File: config.mk
export PLATFORM = asap7
export DESIGN_NAME = mux16
export DESIGN_NICKNAME = d
export VERILOG_FILES = /design/src/rtl/mux16.sv
export SDC_FILE = /design/constraint.sdc
export NUM_CORES = 1
export LEC_CHECK = 0
export BUFFER_PORTS_ARGS = -buffer_cell BUFx2_ASAP7_75t_R
export CAP_MARGIN = 30
export CELL_PAD_IN_SITES_DETAIL_PLACEMENT = 2
export CELL_PAD_IN_SITES_GLOBAL_PLACEMENT = 2
export CORE_MARGIN = 1
export CORE_UTILIZATION = 26
export CORNER = WC
export CTS_BUF_LIST = BUFx8_ASAP7_75t_R BUFx16f_ASAP7_75t_R
export CTS_CLUSTER_DIAMETER = 40
export DETAILED_ROUTE_END_ITERATION = 12
export PLACE_DENSITY = 0.82
export SLEW_MARGIN = 30
export SYNTH_ARGS = -nofsm -noshare
export SYNTH_HDL_FRONTEND = slang
export SYNTH_SLANG_ARGS = --single-unit
File: constraint.sdc
# times in ps, capacitances in fF
create_clock -name clk -period 365 [get_ports clk]
set_input_delay 0 -clock clk [delete_from_list [all_inputs] [get_ports clk]]
set_output_delay 0 -clock clk [all_outputs]
set_load 5 [all_outputs]
File: src/rtl/mux16.sv
// Two-input word multiplexer with a combinational result and a registered
// copy of that result, the select, and a one-cycle change pulse.
module mux16 #(
  parameter int unsigned WIDTH = 16
) (
  input  logic             clk,
  input  logic             rst_n,
  input  logic [WIDTH-1:0] X,
  input  logic [WIDTH-1:0] Y,
  input  logic             s,
  output logic [WIDTH-1:0] OUT,
  output logic [WIDTH-1:0] OUT_R,
  output logic             SEL_R,
  output logic             CHG
);

  // Same-cycle result for downstream datapath logic; independent of clk/reset.
  assign OUT = s ? Y : X;

  // Registered stage; CHG compares the incoming value with the pre-update OUT_R.
  always_ff @(posedge clk or negedge rst_n) begin
    if (!rst_n) begin
      OUT_R <= '0;
      SEL_R <= 1'b0;
      CHG   <= 1'b0;
    end else begin
      OUT_R <= OUT;
      SEL_R <= s;
      CHG   <= (OUT != OUT_R);
    end
  end

endmodule

After elaboration in Yosys (flattened, before gate mapping)
Cells that the tools add are included.
- output and inout bits: 34
- logic and storage cells: 5
- register bits: 18
- latch bits: 0
- RAM bits: 0
- input bits: 35
- memories kept: 0
- memory bits (read-only): 0
- div/mod/pow operators: 0
- add/subtract/negate cells: 0
- muxes and demuxes: 1
- multipliers: 0
- shift operators: 0
- equal/unequal tests: 1
- reduce and logical (&&, ||, !) cells: 0
- bitwise operators: 0
- $lt $le $gt $ge: 0
- operators with widths (operator ; count):
    $mux W16 ; 1
    $ne A16 B16 Y1 ; 1

Logic depth before layout (Yosys ltp)
Gate-level depths: netlist of the first run.
- depth in word-level cells: 2
- depth in mapped cells: 7
- gate-level depth less buffers: 5

Least setup slack after synthesis of the first run
No wires, ideal clock.
- path type: input -> register
- start point: input port s
- end point: register CHG
- stages on the path: 7
- path slack: 81.3 ps
- arrival: 269.9 ps
- path buffers: 2
- library setup time: 13.8 ps
- required time: 351.2 ps
- path through: BUFx6f -> AND2x2 -> AO21x1 -> BUFx2 -> XNOR2x1 -> OR4x1 -> OR4x1
- longest elaborated chain between the ends: 2
- ends and longest elaborated chain (what ; line ; RTL):
    from (decl) ; 10 ; input logic s,
    $mux W16 ; 18 ; assign OUT = s ? Y : X;
    via OUT[7] ; 11 ; output logic [WIDTH-1:0] OUT,
    $ne A16 B16 Y1 ; 29 ; CHG <= (OUT != OUT_R);
    to (signal assigned) ; 29 ;
    to (decl) ; 14 ; output logic CHG
The timed path passes the listed nets, and every way through them passes these cells.

Worst setup path in the final report of the first run
- start point: input port s
- end point: register CHG
- longest elaborated chain between the ends: 2
- ends and longest elaborated chain (what ; line):
    $mux W16 ; 18
    $ne A16 B16 Y1 ; 29
Every way passes these cells.

==> flow_metrics.tcl, run 1 <==
set metrics [dict create \
    finalHoldWorstSlack_ps 0.0230 \
    layout_commonest_cell "BUFx2" \
    power.net_switching_mw 0.0432 \
    cellLeakagePower_nw 216 \
    worst_min_delay_path_startpoint "Y[8]" \
    postSynthAreaPerCell_sq_um 0.141 \
    final_hold_viol_count 0 \
    run_status "finished, final reports clean" \
    worst_slew_margin_rel 0.609 \
    m3_routed_wl_um 215 \
    finalSetupViolations 0 \
    post-route-min-period_ps 301 \
    wl_m2_um 146 \
    antenna_left 0 \
    part_of_the_power_in_the_clock_network 0.284 \
    dpl.cell_count 232 \
    globalRoute.totalOverflow 0 \
    finish.net_count 237 \
    max_freq_ghz 3.32 \
    core_sq_um 57.6 \
    rows 28 \
    grt_max_degree 19 \
    rsz0062_at_grt "no" \
    place.gp.congestion 0.516 \
    clk-insertion-delay-late_ps 62 \
    synthToLayoutAreaGrowth_pct 51.0 \
    share_seq_of_total_power 0.335 \
    initial_cell_density_of_the_core 0.266 \
    grt.total_usage 0.0612 \
    crit_family "buffers and inverters" \
    synth_largest_type_area_fraction 0.445 \
    netSwitchingFraction 0.339 \
    drt_wl_total_um 439 \
    worst-endpoint-required_ps 418 \
    cts_sinks 18 \
    drt_iter0_drc 13 \
    n_fill_cell 401 \
    final.setup.worst_slack_ps 63.9 \
    die-width_um 9.68 \
    critPathLaunchType "input port" \
    share_comb_of_total_power 0.381 \
    period_share 0.825 \
    critical_path.max_fanout 18 \
    numPortBuffers 68 \
    critPathMaxStageDelay_ps 59 \
    power.internal_mw 0.0839 \
    critical-path-slowest-cell "XNOR2x2" \
    seq_area_frac_synth 0.445 \
    worstReg2RegStart "OUT_R[1]" \
    avgViaCountPerCell 4.73 \
    cellPowerDensity_nw_per_um2 5500 \
    pre_cts_ws_ps 22.2 \
    worst-path-buf-inv 3 \
    finalPower_mw 0.127 \
    synth_area_leaders "DFFASRHQNx1, XNOR2x1, AND2x2" \
    hpwl_um 346 \
    synthesis.instances 109 \
    cts.htree.levels 1 \
    slew_violations 0 \
    hold_path.class "input port to register" \
    arrival_ps 354 \
    m4RoutedLength_um 42 \
    detailroute.via_count 1210 \
    synth_cell_type_count 12 \
    die_area_sq_um 93.6 \
    max-cap-violations 0 \
    clk_pin_slew_ps 22 \
    crit_path_cell_trace "BUFx2, BUFx2, INVx3, AO21x1, XNOR2x2, OR4x1, OR4x1" \
    wl_per_cell_um 1.71 \
    chipHeight_um 9.68 \
    grt_pass1_vias 1361 \
    cts_buffer_depth 2 \
    n_antenna_cell 0 \
    synthesis.yosys.warnings 1 \
    power.ir.vdd_worst_mv 1.75 \
    timing_worst_slew_pin_value_ps 125 \
    final_cells 256 \
    io-pin-count 69 \
    count_of_state_elements_after_synthesis 18 \
    layout.cell_area.non_filler_sq_um 23.1 \
    critical_path.startpoint "s" \
    highest_count_cells_in_the_layout_ignoring_fill_and_taps "BUFx2, DFFASRHQNx1, TIEHIx1, INVx1" \
    critPathCaptureType "register" \
    tritoncts.num_buffers 3 \
    drive_gt1_frac 0.575 \
    placed_cell_area_sq_um 21.1 \
    worst-setup-path-type "input port to register" \
    synth.largest_area_cell "DFFASRHQNx1" \
    tritoncts "done" \
    utilization 0.402 \
    synthesis.area_sq_um 15.3 \
    fin_tns_setup_ps 0 \
    detail_route.first_pass.iterations 4 \
    post-route-drc-count 0 \
    clk_root_buffer_cell "BUFx8" \
    grt_first_pass_wirelength_um 690 \
    timing.clock.skew_ps 2.61 \
]
-- cells in the mapped netlist --
cell         number
XNOR2x1          10
XNOR2x2           6
OR4x1             5
BUFx6f            1
DFFASRHQNx1      18
BUFx2             4
AO21x1           16
AND2x2           16
INVx3             1
BUFx3            13
TIEHIx1           1
INVx1            18
-- routing by layer --
| layer | GRT usage | vias to the layer above | share of wire |
|---|---|---|---|
| M7 | 0 | - | 0 |
| M2 | 0.114 | 620 | 0.33 |
| M3 | 0.131 | 85 | 0.49 |
| M4 | 0.0216 | 40 | 0.096 |
| M5 | 0.0315 | 0 | 0.077 |
| M1 | - | 465 | - |
| M6 | 0 | 0 | 0 |
-- kinds of logic (layout without fill, tap and decap cells) --
group | after synthesis | after routing | share of synthesized area
buffers and inverters | 37 | 111 | 0.159
and+or+nand+nor | 21 | 21 | 0.125
DFF | 18 | 18 | 0.445
AOI/OAI and AO/OA | 16 | 16 | 0.0913
xor gates and xnor gates | 16 | 16 | 0.177
other | 1 | 18 | 0.00285
-- path summary, 6_finish.rpt --
| check | slack, ps | depth (start not counted) | end |
|---|---|---|---|
| setup / recovery | 64 | 7 | CHG |
| hold / removal | 0.02 | 3 | OUT_R[8] |
| setup reg to reg | 85 | 3 | CHG |
| hold reg to reg | 170 | 3 | CHG |
| max in group asynchronous | 311 | 4 | OUT_R[4] |
| min in group asynchronous | 20 | 4 | OUT_R[6] |
-- tightest hold or removal path, cell delays in order --
cell    delay (ps)
BUFx2           23
AND2x2          27
AO21x1          33
-- repair_timing --
item | 4_1_cts | 5_1_grt
hold buffers | 21 | 0
hold endpoints to repair | 35 | 0
gates resized for setup | 0 | 0
setup buffers | 0 | 0
-- power by group through the flow --
stage / clock network (mW) / registers, mW / logic (mW)
final: 0.0362 / 0.0426 / 0.0484
after detailed placement: 0 / 0.0434 / 0.0455
after floorplan: 0 / 0.0430 / 0.0350
after global placement: 0 / 0.0434 / 0.0454
after global routing: 0.0379 / 0.0429 / 0.0506
after CTS: 0.0365 / 0.0427 / 0.0486
-- flip-flops by register name, summed over array words and instances (netlist names) --
signal / cells
SEL_R: 1
OUT_R: 16
CHG: 1
-- final cells by class --
class	instances	area (sq um)	area share
clock buffers	3	0.525	0.0227
inverters	19	0.860	0.0372
multi-input cells	53	6.02	0.260
flip-flops and latches	18	6.82	0.295
well taps	56	1.63	0.0706
tie cells	18	0.787	0.0340
repair buffers	89	6.49	0.280
No activity file was read; power rests on OpenSTA's default activity.
==> run 2: changes to the inputs <==
--- a/config.mk
+++ b/config.mk
@@ -5,17 +5,18 @@
 export SDC_FILE = /design/constraint.sdc
 export NUM_CORES = 1
 export LEC_CHECK = 0
+export ABC_AREA = 1
 export BUFFER_PORTS_ARGS = -buffer_cell BUFx2_ASAP7_75t_R
 export CAP_MARGIN = 30
 export CELL_PAD_IN_SITES_DETAIL_PLACEMENT = 2
 export CELL_PAD_IN_SITES_GLOBAL_PLACEMENT = 2
 export CORE_MARGIN = 1
-export CORE_UTILIZATION = 26
+export CORE_UTILIZATION = 30
 export CORNER = WC
 export CTS_BUF_LIST = BUFx8_ASAP7_75t_R BUFx16f_ASAP7_75t_R
 export CTS_CLUSTER_DIAMETER = 40
 export DETAILED_ROUTE_END_ITERATION = 12
-export PLACE_DENSITY = 0.82
+export PLACE_DENSITY = 0.85
 export SLEW_MARGIN = 30
 export SYNTH_ARGS = -nofsm -noshare
 export SYNTH_HDL_FRONTEND = slang
==> constraint.sdc (replaced) <==
# times in ps, capacitances in fF
create_clock -name clk -period 290 [get_ports clk]
set_input_delay 0 -clock clk [delete_from_list [all_inputs] [get_ports clk]]
set_output_delay 0 -clock clk [all_outputs]
set_load 5 [all_outputs]
==> flow_metrics.tcl, run 2 <==
set metrics [dict create \
    post-route-min-period_ps 292 \
    cellPowerDensity_nw_per_um2 5820 \
    finalSetupViolations 1 \
    postSynthAreaPerCell_sq_um 0.115 \
    max-cap-violations 0 \
    regToRegEndpoint "CHG" \
    layout_commonest_cell "BUFx2" \
    hpwl_um 511 \
    synth-async-reset-ratio 1.00 \
    worst-setup-path-type "register to register" \
    synth.largest_area_cell "DFFASRHQNx1" \
    core_sq_um 75.6 \
    drive_gt1_frac 0.493 \
    ctsResizeCount 0 \
    synth_largest_type_area_fraction 0.293 \
    chipHeight_um 10.8 \
    ys_dominant_reg_cell "DFFASRHQNx1" \
    numPortBuffers 68 \
    cts_sinks 18 \
    max_flop_register "OUT_R" \
    timing_worst_slew_pin_value_ps 137 \
    antenna_left 0 \
    worst-endpoint-required_ps 326 \
    synthesis.area_sq_um 23.3 \
    rows 32 \
    grt_max_degree 19 \
    critPathLaunchType "register" \
    grt_pass1_vias 2269 \
    initial_cell_density_of_the_core 0.308 \
    fin_tns_setup_ps -1.55 \
    utilization 0.467 \
    grt.total_usage 0.0712 \
    detail_route.first_pass.iterations 2 \
    clk_root_buffer_cell "BUFx8" \
    yosysMostFrequentCell "NOR2x1" \
    synth_area_leaders "DFFASRHQNx1, NOR2x1, OAI21x1" \
    highest_count_cells_in_the_layout_ignoring_fill_and_taps "BUFx2, NOR2x1, NAND2x1" \
    rsz0062_at_grt "yes" \
    layout_top_registers "OUT_R: 16 flops, CHG: 1 flops, SEL_R: 1 flops" \
    cts.htree.levels 1 \
    worstSetupEndpoint "CHG" \
    critical_path.startpoint "OUT_R[6]" \
    arrival_ps 328 \
    worst_slew_margin_rel 0.572 \
    period_share 1.01 \
    io-pin-count 69 \
    reg2reg_depth 7 \
    final.setup.worst_slack_ps -1.55 \
    placed_cell_area_sq_um 31.8 \
    cts_buffer_depth 2 \
    n_fill_cell 575 \
    synth_cell_type_count 16 \
    crit_family "flip-flops" \
    crit_cells 7 \
    max_freq_ghz 3.43 \
    critPathCaptureType "register" \
    place.gp.congestion 0.508 \
    worst-path-buf-inv 1 \
    drt_iter0_drc 18 \
    wl_per_cell_um 1.62 \
    largest_reg_flops 16 \
    globalRoute.totalOverflow 0 \
    synthToLayoutAreaGrowth_pct 51.9 \
    critPathMaxStageDelay_ps 110 \
    synthesis.instances 203 \
    slew_violations 0 \
    post-route-drc-count 0 \
    die-width_um 10.8 \
    layout.cell_area.non_filler_sq_um 35.3 \
    critical_path.max_fanout 2 \
    failed_checks "setup timing" \
    die_area_sq_um 117 \
    timing.clock.skew_ps 1.88 \
    final_hold_viol_count 0 \
    synth_top_cells_by_count "NOR2x1, INVx1, NAND2x1" \
    seq_area_frac_synth 0.293 \
    finalHoldWorstSlack_ps 0.767 \
    avgViaCountPerCell 5.11 \
    crit_path_cell_trace "INVx2, OAI21x1, NAND2x1, NOR2x1, NAND2x1, NOR2x1, NAND2x2" \
    tritoncts "done" \
    cellLeakagePower_nw 341 \
    clk_pin_slew_ps 23 \
    tritoncts.num_buffers 3 \
    dpl.cell_count 365 \
    reg2reg_slack_ps -2 \
    finalPower_mw 0.206 \
    clk-insertion-delay-late_ps 63 \
    n_antenna_cell 0 \
    worstReg2RegStart "OUT_R[6]" \
    detailroute.via_count 2080 \
    drt_wl_total_um 659 \
    grt_first_pass_wirelength_um 1050 \
    pre_cts_ws_ps -27.6 \
    synthesis.yosys.warnings 1 \
    critical-path-slowest-cell "DFFASRHQNx1" \
    hold_path.class "input port to asynchronous set/reset pin" \
    count_of_state_elements_after_synthesis 18 \
    power.ir.vdd_worst_mv 2.57 \
    run_status "finished, violations left" \
    finish.net_count 379 \
    final_cells 407 \
]
[run 2: changes by cell type in the layout (fill, tap and decap cells not counted), moves of 7 or more]
cell     before  now
AO21x1       16    0
AOI21x1       0    8
BUFx2        89  114
BUFx3         0    7
INVx2         0   16
NAND2x1       0   31
NOR2x1        0   57
OAI21x1       0   24
XNOR2x1      10    0
[run 2: worst min path at each step]
stage | start | end | slack, ps | cells after the start
floorplan | rst_n | CHG | -28 | 0
global placement | rst_n | OUT_R[7] | 30 | 1
detailed placement | rst_n | OUT_R[8] | 30 | 1
CTS | rst_n | OUT_R[8] | 1 | 3
global route | Y[0] | OUT_R[0] | 3 | 4
finish | rst_n | OUT_R[8] | 0.8 | 3
[run 2: report_power, final]
| group | internal [mW] | switching [mW] |
|---|---|---|
| clock | 0.0366 | 0.0213 |
| combinational | 0.0373 | 0.0545 |
| sequential | 0.0517 | 0.00385 |
[run 2: cell type report]
cell class / count / area [sq um] / share of cell area
inverter: 35 / 1.79 / 0.0508
sequential: 18 / 6.82 / 0.193
timing repair buffer: 125 / 9.51 / 0.269
tap: 64 / 1.87 / 0.0528
multi-input combinational: 143 / 13.9 / 0.392
tie: 18 / 0.787 / 0.0223
clock buffer: 4 / 0.700 / 0.0198
[run 2: what timing repair did]
action | 4_1_cts | 5_1_grt
endpoints found under the hold margin | 35 | 0
cloned | 0 | 0
endpoints found under the setup margin | 1 | 1
hold buffers | 28 | 0
setup buffers | 2 | 8
pin swaps | 3 | 7
[run 2: worst register-to-register path: stages, from the launching register on]
cell	delay, ps
DFFASRHQNx1	110
INVx2	26
OAI21x1	21
NAND2x1	21
NOR2x1	21
NAND2x1	21
NOR2x1	26
NAND2x2	18
[run 2: kinds of logic after synthesis]
group           count (synthesis)  share of synthesized area
buf+inv                        41                      0.109
simple gates                  111                      0.435
other cells                     1                    0.00188
flops                          18                      0.293
compound gates                 32                      0.161
[run 2: per-layer routing]
metal / vias up / GRT usage / wire, um
M1: 860 / - / -
M7: - / 0 / 0
M6: 0 / 0 / 0
M5: 0 / 0.0211 / 31
M3: 99 / 0.162 / 346
M2: 1085 / 0.138 / 235
M4: 36 / 0.0210 / 45
==> run 3: changes to the inputs <==
--- a/config.mk
+++ b/config.mk
@@ -8,15 +8,16 @@
 export ABC_AREA = 1
 export BUFFER_PORTS_ARGS = -buffer_cell BUFx2_ASAP7_75t_R
 export CAP_MARGIN = 30
-export CELL_PAD_IN_SITES_DETAIL_PLACEMENT = 2
-export CELL_PAD_IN_SITES_GLOBAL_PLACEMENT = 2
+export CELL_PAD_IN_SITES_DETAIL_PLACEMENT = 1
+export CELL_PAD_IN_SITES_GLOBAL_PLACEMENT = 1
 export CORE_MARGIN = 1
-export CORE_UTILIZATION = 30
+export CORE_UTILIZATION = 37
 export CORNER = WC
 export CTS_BUF_LIST = BUFx8_ASAP7_75t_R BUFx16f_ASAP7_75t_R
 export CTS_CLUSTER_DIAMETER = 40
+export CTS_CLUSTER_SIZE = 30
 export DETAILED_ROUTE_END_ITERATION = 12
-export PLACE_DENSITY = 0.85
+export PLACE_DENSITY = 0.84
 export SLEW_MARGIN = 30
 export SYNTH_ARGS = -nofsm -noshare
 export SYNTH_HDL_FRONTEND = slang
==> flow_metrics.tcl, run 3 (same netlist as run 2, synthesis figures left out) <==
set metrics [dict create \
    tritoncts.num_buffers 3 \
    n_antenna_cell 0 \
    drive_gt1_frac 0.481 \
    detailroute.via_count 2005 \
    finalSetupViolations 0 \
    drt_iter0_drc 15 \
    crit_path_cell_trace "INVx2, OAI21x1, NAND2x1, NOR2x1, NAND2x1, NOR2x1, NAND2x2" \
    regToRegEndpoint "CHG" \
    critical_path.startpoint "OUT_R[5]" \
    grt.total_usage 0.0730 \
    antenna_left 0 \
    clk-insertion-delay-late_ps 64 \
    max_flop_register "OUT_R" \
    critical-path-slowest-cell "DFFASRHQNx1" \
    timing_worst_slew_pin_value_ps 137 \
    finalPower_mw 0.202 \
    m4RoutedLength_um 50 \
    layout_commonest_cell "BUFx2" \
    arrival_ps 323 \
    crit_family "simple AND/OR/NAND/NOR gates" \
    wl_per_cell_um 1.42 \
    avgViaCountPerCell 5.10 \
    chipHeight_um 9.93 \
    layout.cell_area.non_filler_sq_um 34.5 \
    worst-setup-path-type "register to register" \
    cts_buffer_depth 2 \
    n_fill_cell 535 \
    rows 29 \
    cellPowerDensity_nw_per_um2 5870 \
    max-cap-violations 0 \
    power.net_switching_mw 0.0780 \
    grt_pass1_vias 2158 \
    critPathLaunchType "register" \
    fin_tns_setup_ps 0 \
    finish.net_count 371 \
    busiest_layer "M3" \
    cellLeakagePower_nw 327 \
    grt_max_degree 20 \
    die-width_um 9.93 \
    worst_slew_margin_rel 0.571 \
    worst_min_delay_path_startpoint "Y[4]" \
    max_freq_ghz 3.48 \
    pre_cts_ws_ps -15.9 \
    critical_path.max_fanout 2 \
    grt_first_pass_wirelength_um 933 \
    highest_count_cells_in_the_layout_ignoring_fill_and_taps "BUFx2, NOR2x1, NAND2x1" \
    worstReg2RegStart "OUT_R[5]" \
    numPortBuffers 68 \
    place.gp.congestion 0.533 \
    period_share 0.992 \
    final.setup.worst_slack_ps 2.36 \
    worst-endpoint-required_ps 326 \
    post-route-min-period_ps 288 \
    part_of_the_power_in_the_clock_network 0.286 \
    final_hold_viol_count 0 \
    largest_reg_flops 16 \
    share_comb_of_total_power 0.440 \
    hold_path.class "input port to register" \
    core_sq_um 61.7 \
    globalRoute.totalOverflow 0 \
    synthToLayoutAreaGrowth_pct 48.2 \
    die_area_sq_um 98.5 \
    worst-path-buf-inv 1 \
    io-pin-count 69 \
    critPathMaxStageDelay_ps 106 \
    tritoncts "done" \
    netSwitchingFraction 0.386 \
    timing.clock.skew_ps 2.51 \
    reg2reg_depth 7 \
    global_route.usage.m4 0.0285 \
    use_m3 0.157 \
    layout_top_registers "OUT_R: 16 flops, CHG: 1 flops, SEL_R: 1 flops" \
    post-route-drc-count 0 \
    reg2reg_slack_ps 2 \
    m3_routed_wl_um 286 \
    gr-usage-m2 0.142 \
    ctsResizeCount 0 \
    critPathCaptureType "register" \
    detail_route.first_pass.iterations 2 \
    cts_sinks 18 \
    hold_path_depth 4 \
    placed_cell_area_sq_um 30.9 \
    cts.htree.levels 1 \
    power.ir.vdd_worst_mv 2.04 \
    clk_pin_slew_ps 24 \
    power.internal_mw 0.124 \
    wl_m2_um 194 \
    share_seq_of_total_power 0.275 \
    clk_root_buffer_cell "BUFx8" \
    initial_cell_density_of_the_core 0.377 \
    hold_ep "OUT_R[4]" \
    slew_violations 0 \
    utilization 0.558 \
    rsz0062_at_grt "yes" \
    drt_wl_total_um 560 \
    hpwl_um 444 \
    run_status "finished, final reports clean" \
]
==> run 3: cell types whose count changed in the layout (fill, tap and decap cells not counted), sizes merged <==
cell  delta
BUF      -8
==> run 3: final cells by class <==
type,count,area (sq um),area share
clock buffer,4,0.700,0.0203
inverter,35,1.79,0.0521
multi-input combinational,143,13.9,0.402
sequential,18,6.82,0.198
tap,58,1.69,0.0491
tie,18,0.787,0.0229
timing repair buffer,117,8.81,0.256
==> run 3: worst reg2reg max path, delay by kind of cell, from the launching register on <==
kind | cells | stage delay [ps]
AOI/OAI and AO/OA | 1 | 20
buffers and inverters | 1 | 24
DFF | 1 | 106
and+or+nand+nor | 5 | 110
==> run 3: routing by layer <==
layer	share of wire	vias to the layer above
M7	0	-
M5	0.052	0
M3	0.51	102
M6	0	0
M2	0.35	1023
M4	0.089	36
M1	-	844
==> run 3: power groups by stage <==
stage	Clock (mW)	Combinational, mW	Sequential [mW]
finish	0.0578	0.0890	0.0556
detailed placement	0	0.0805	0.0569
global route	0.0609	0.0938	0.0559
CTS	0.0588	0.0878	0.0559
floorplan	0	0.0576	0.0565
global placement	0	0.0798	0.0567
==> run 3: how the worst max path moves through the flow <==
stage / end / slack (ps) / depth (start not counted)
6_report: CHG / 2 / 7
5_1_grt: CHG / -7 / 7
4_1_cts: CHG / 0.2 / 7
3_5_place_dp: CHG / -16 / 9
3_3_place_gp: CHG / -9 / 9
2_1_floorplan: CHG / -13 / 7
==> run 3: metrics by stage <==
step / std cells / hold slack [ps]
floorplan: 220 / -28.2
global placement: 350 / 30.9
detailed placement: 350 / 29.6
CTS: 388 / 0.766
global route: 393 / 2.93
finish: 393 / 0.417
==> run 3: timing repair <==
item / CTS / global route
setup buffers: 0 / 5
endpoints found under the hold margin: 35 / 0
gates cloned: 0 / 0
setup endpoints to repair: 1 / 1
pin swaps: 1 / 4
hold buffers: 34 / 0
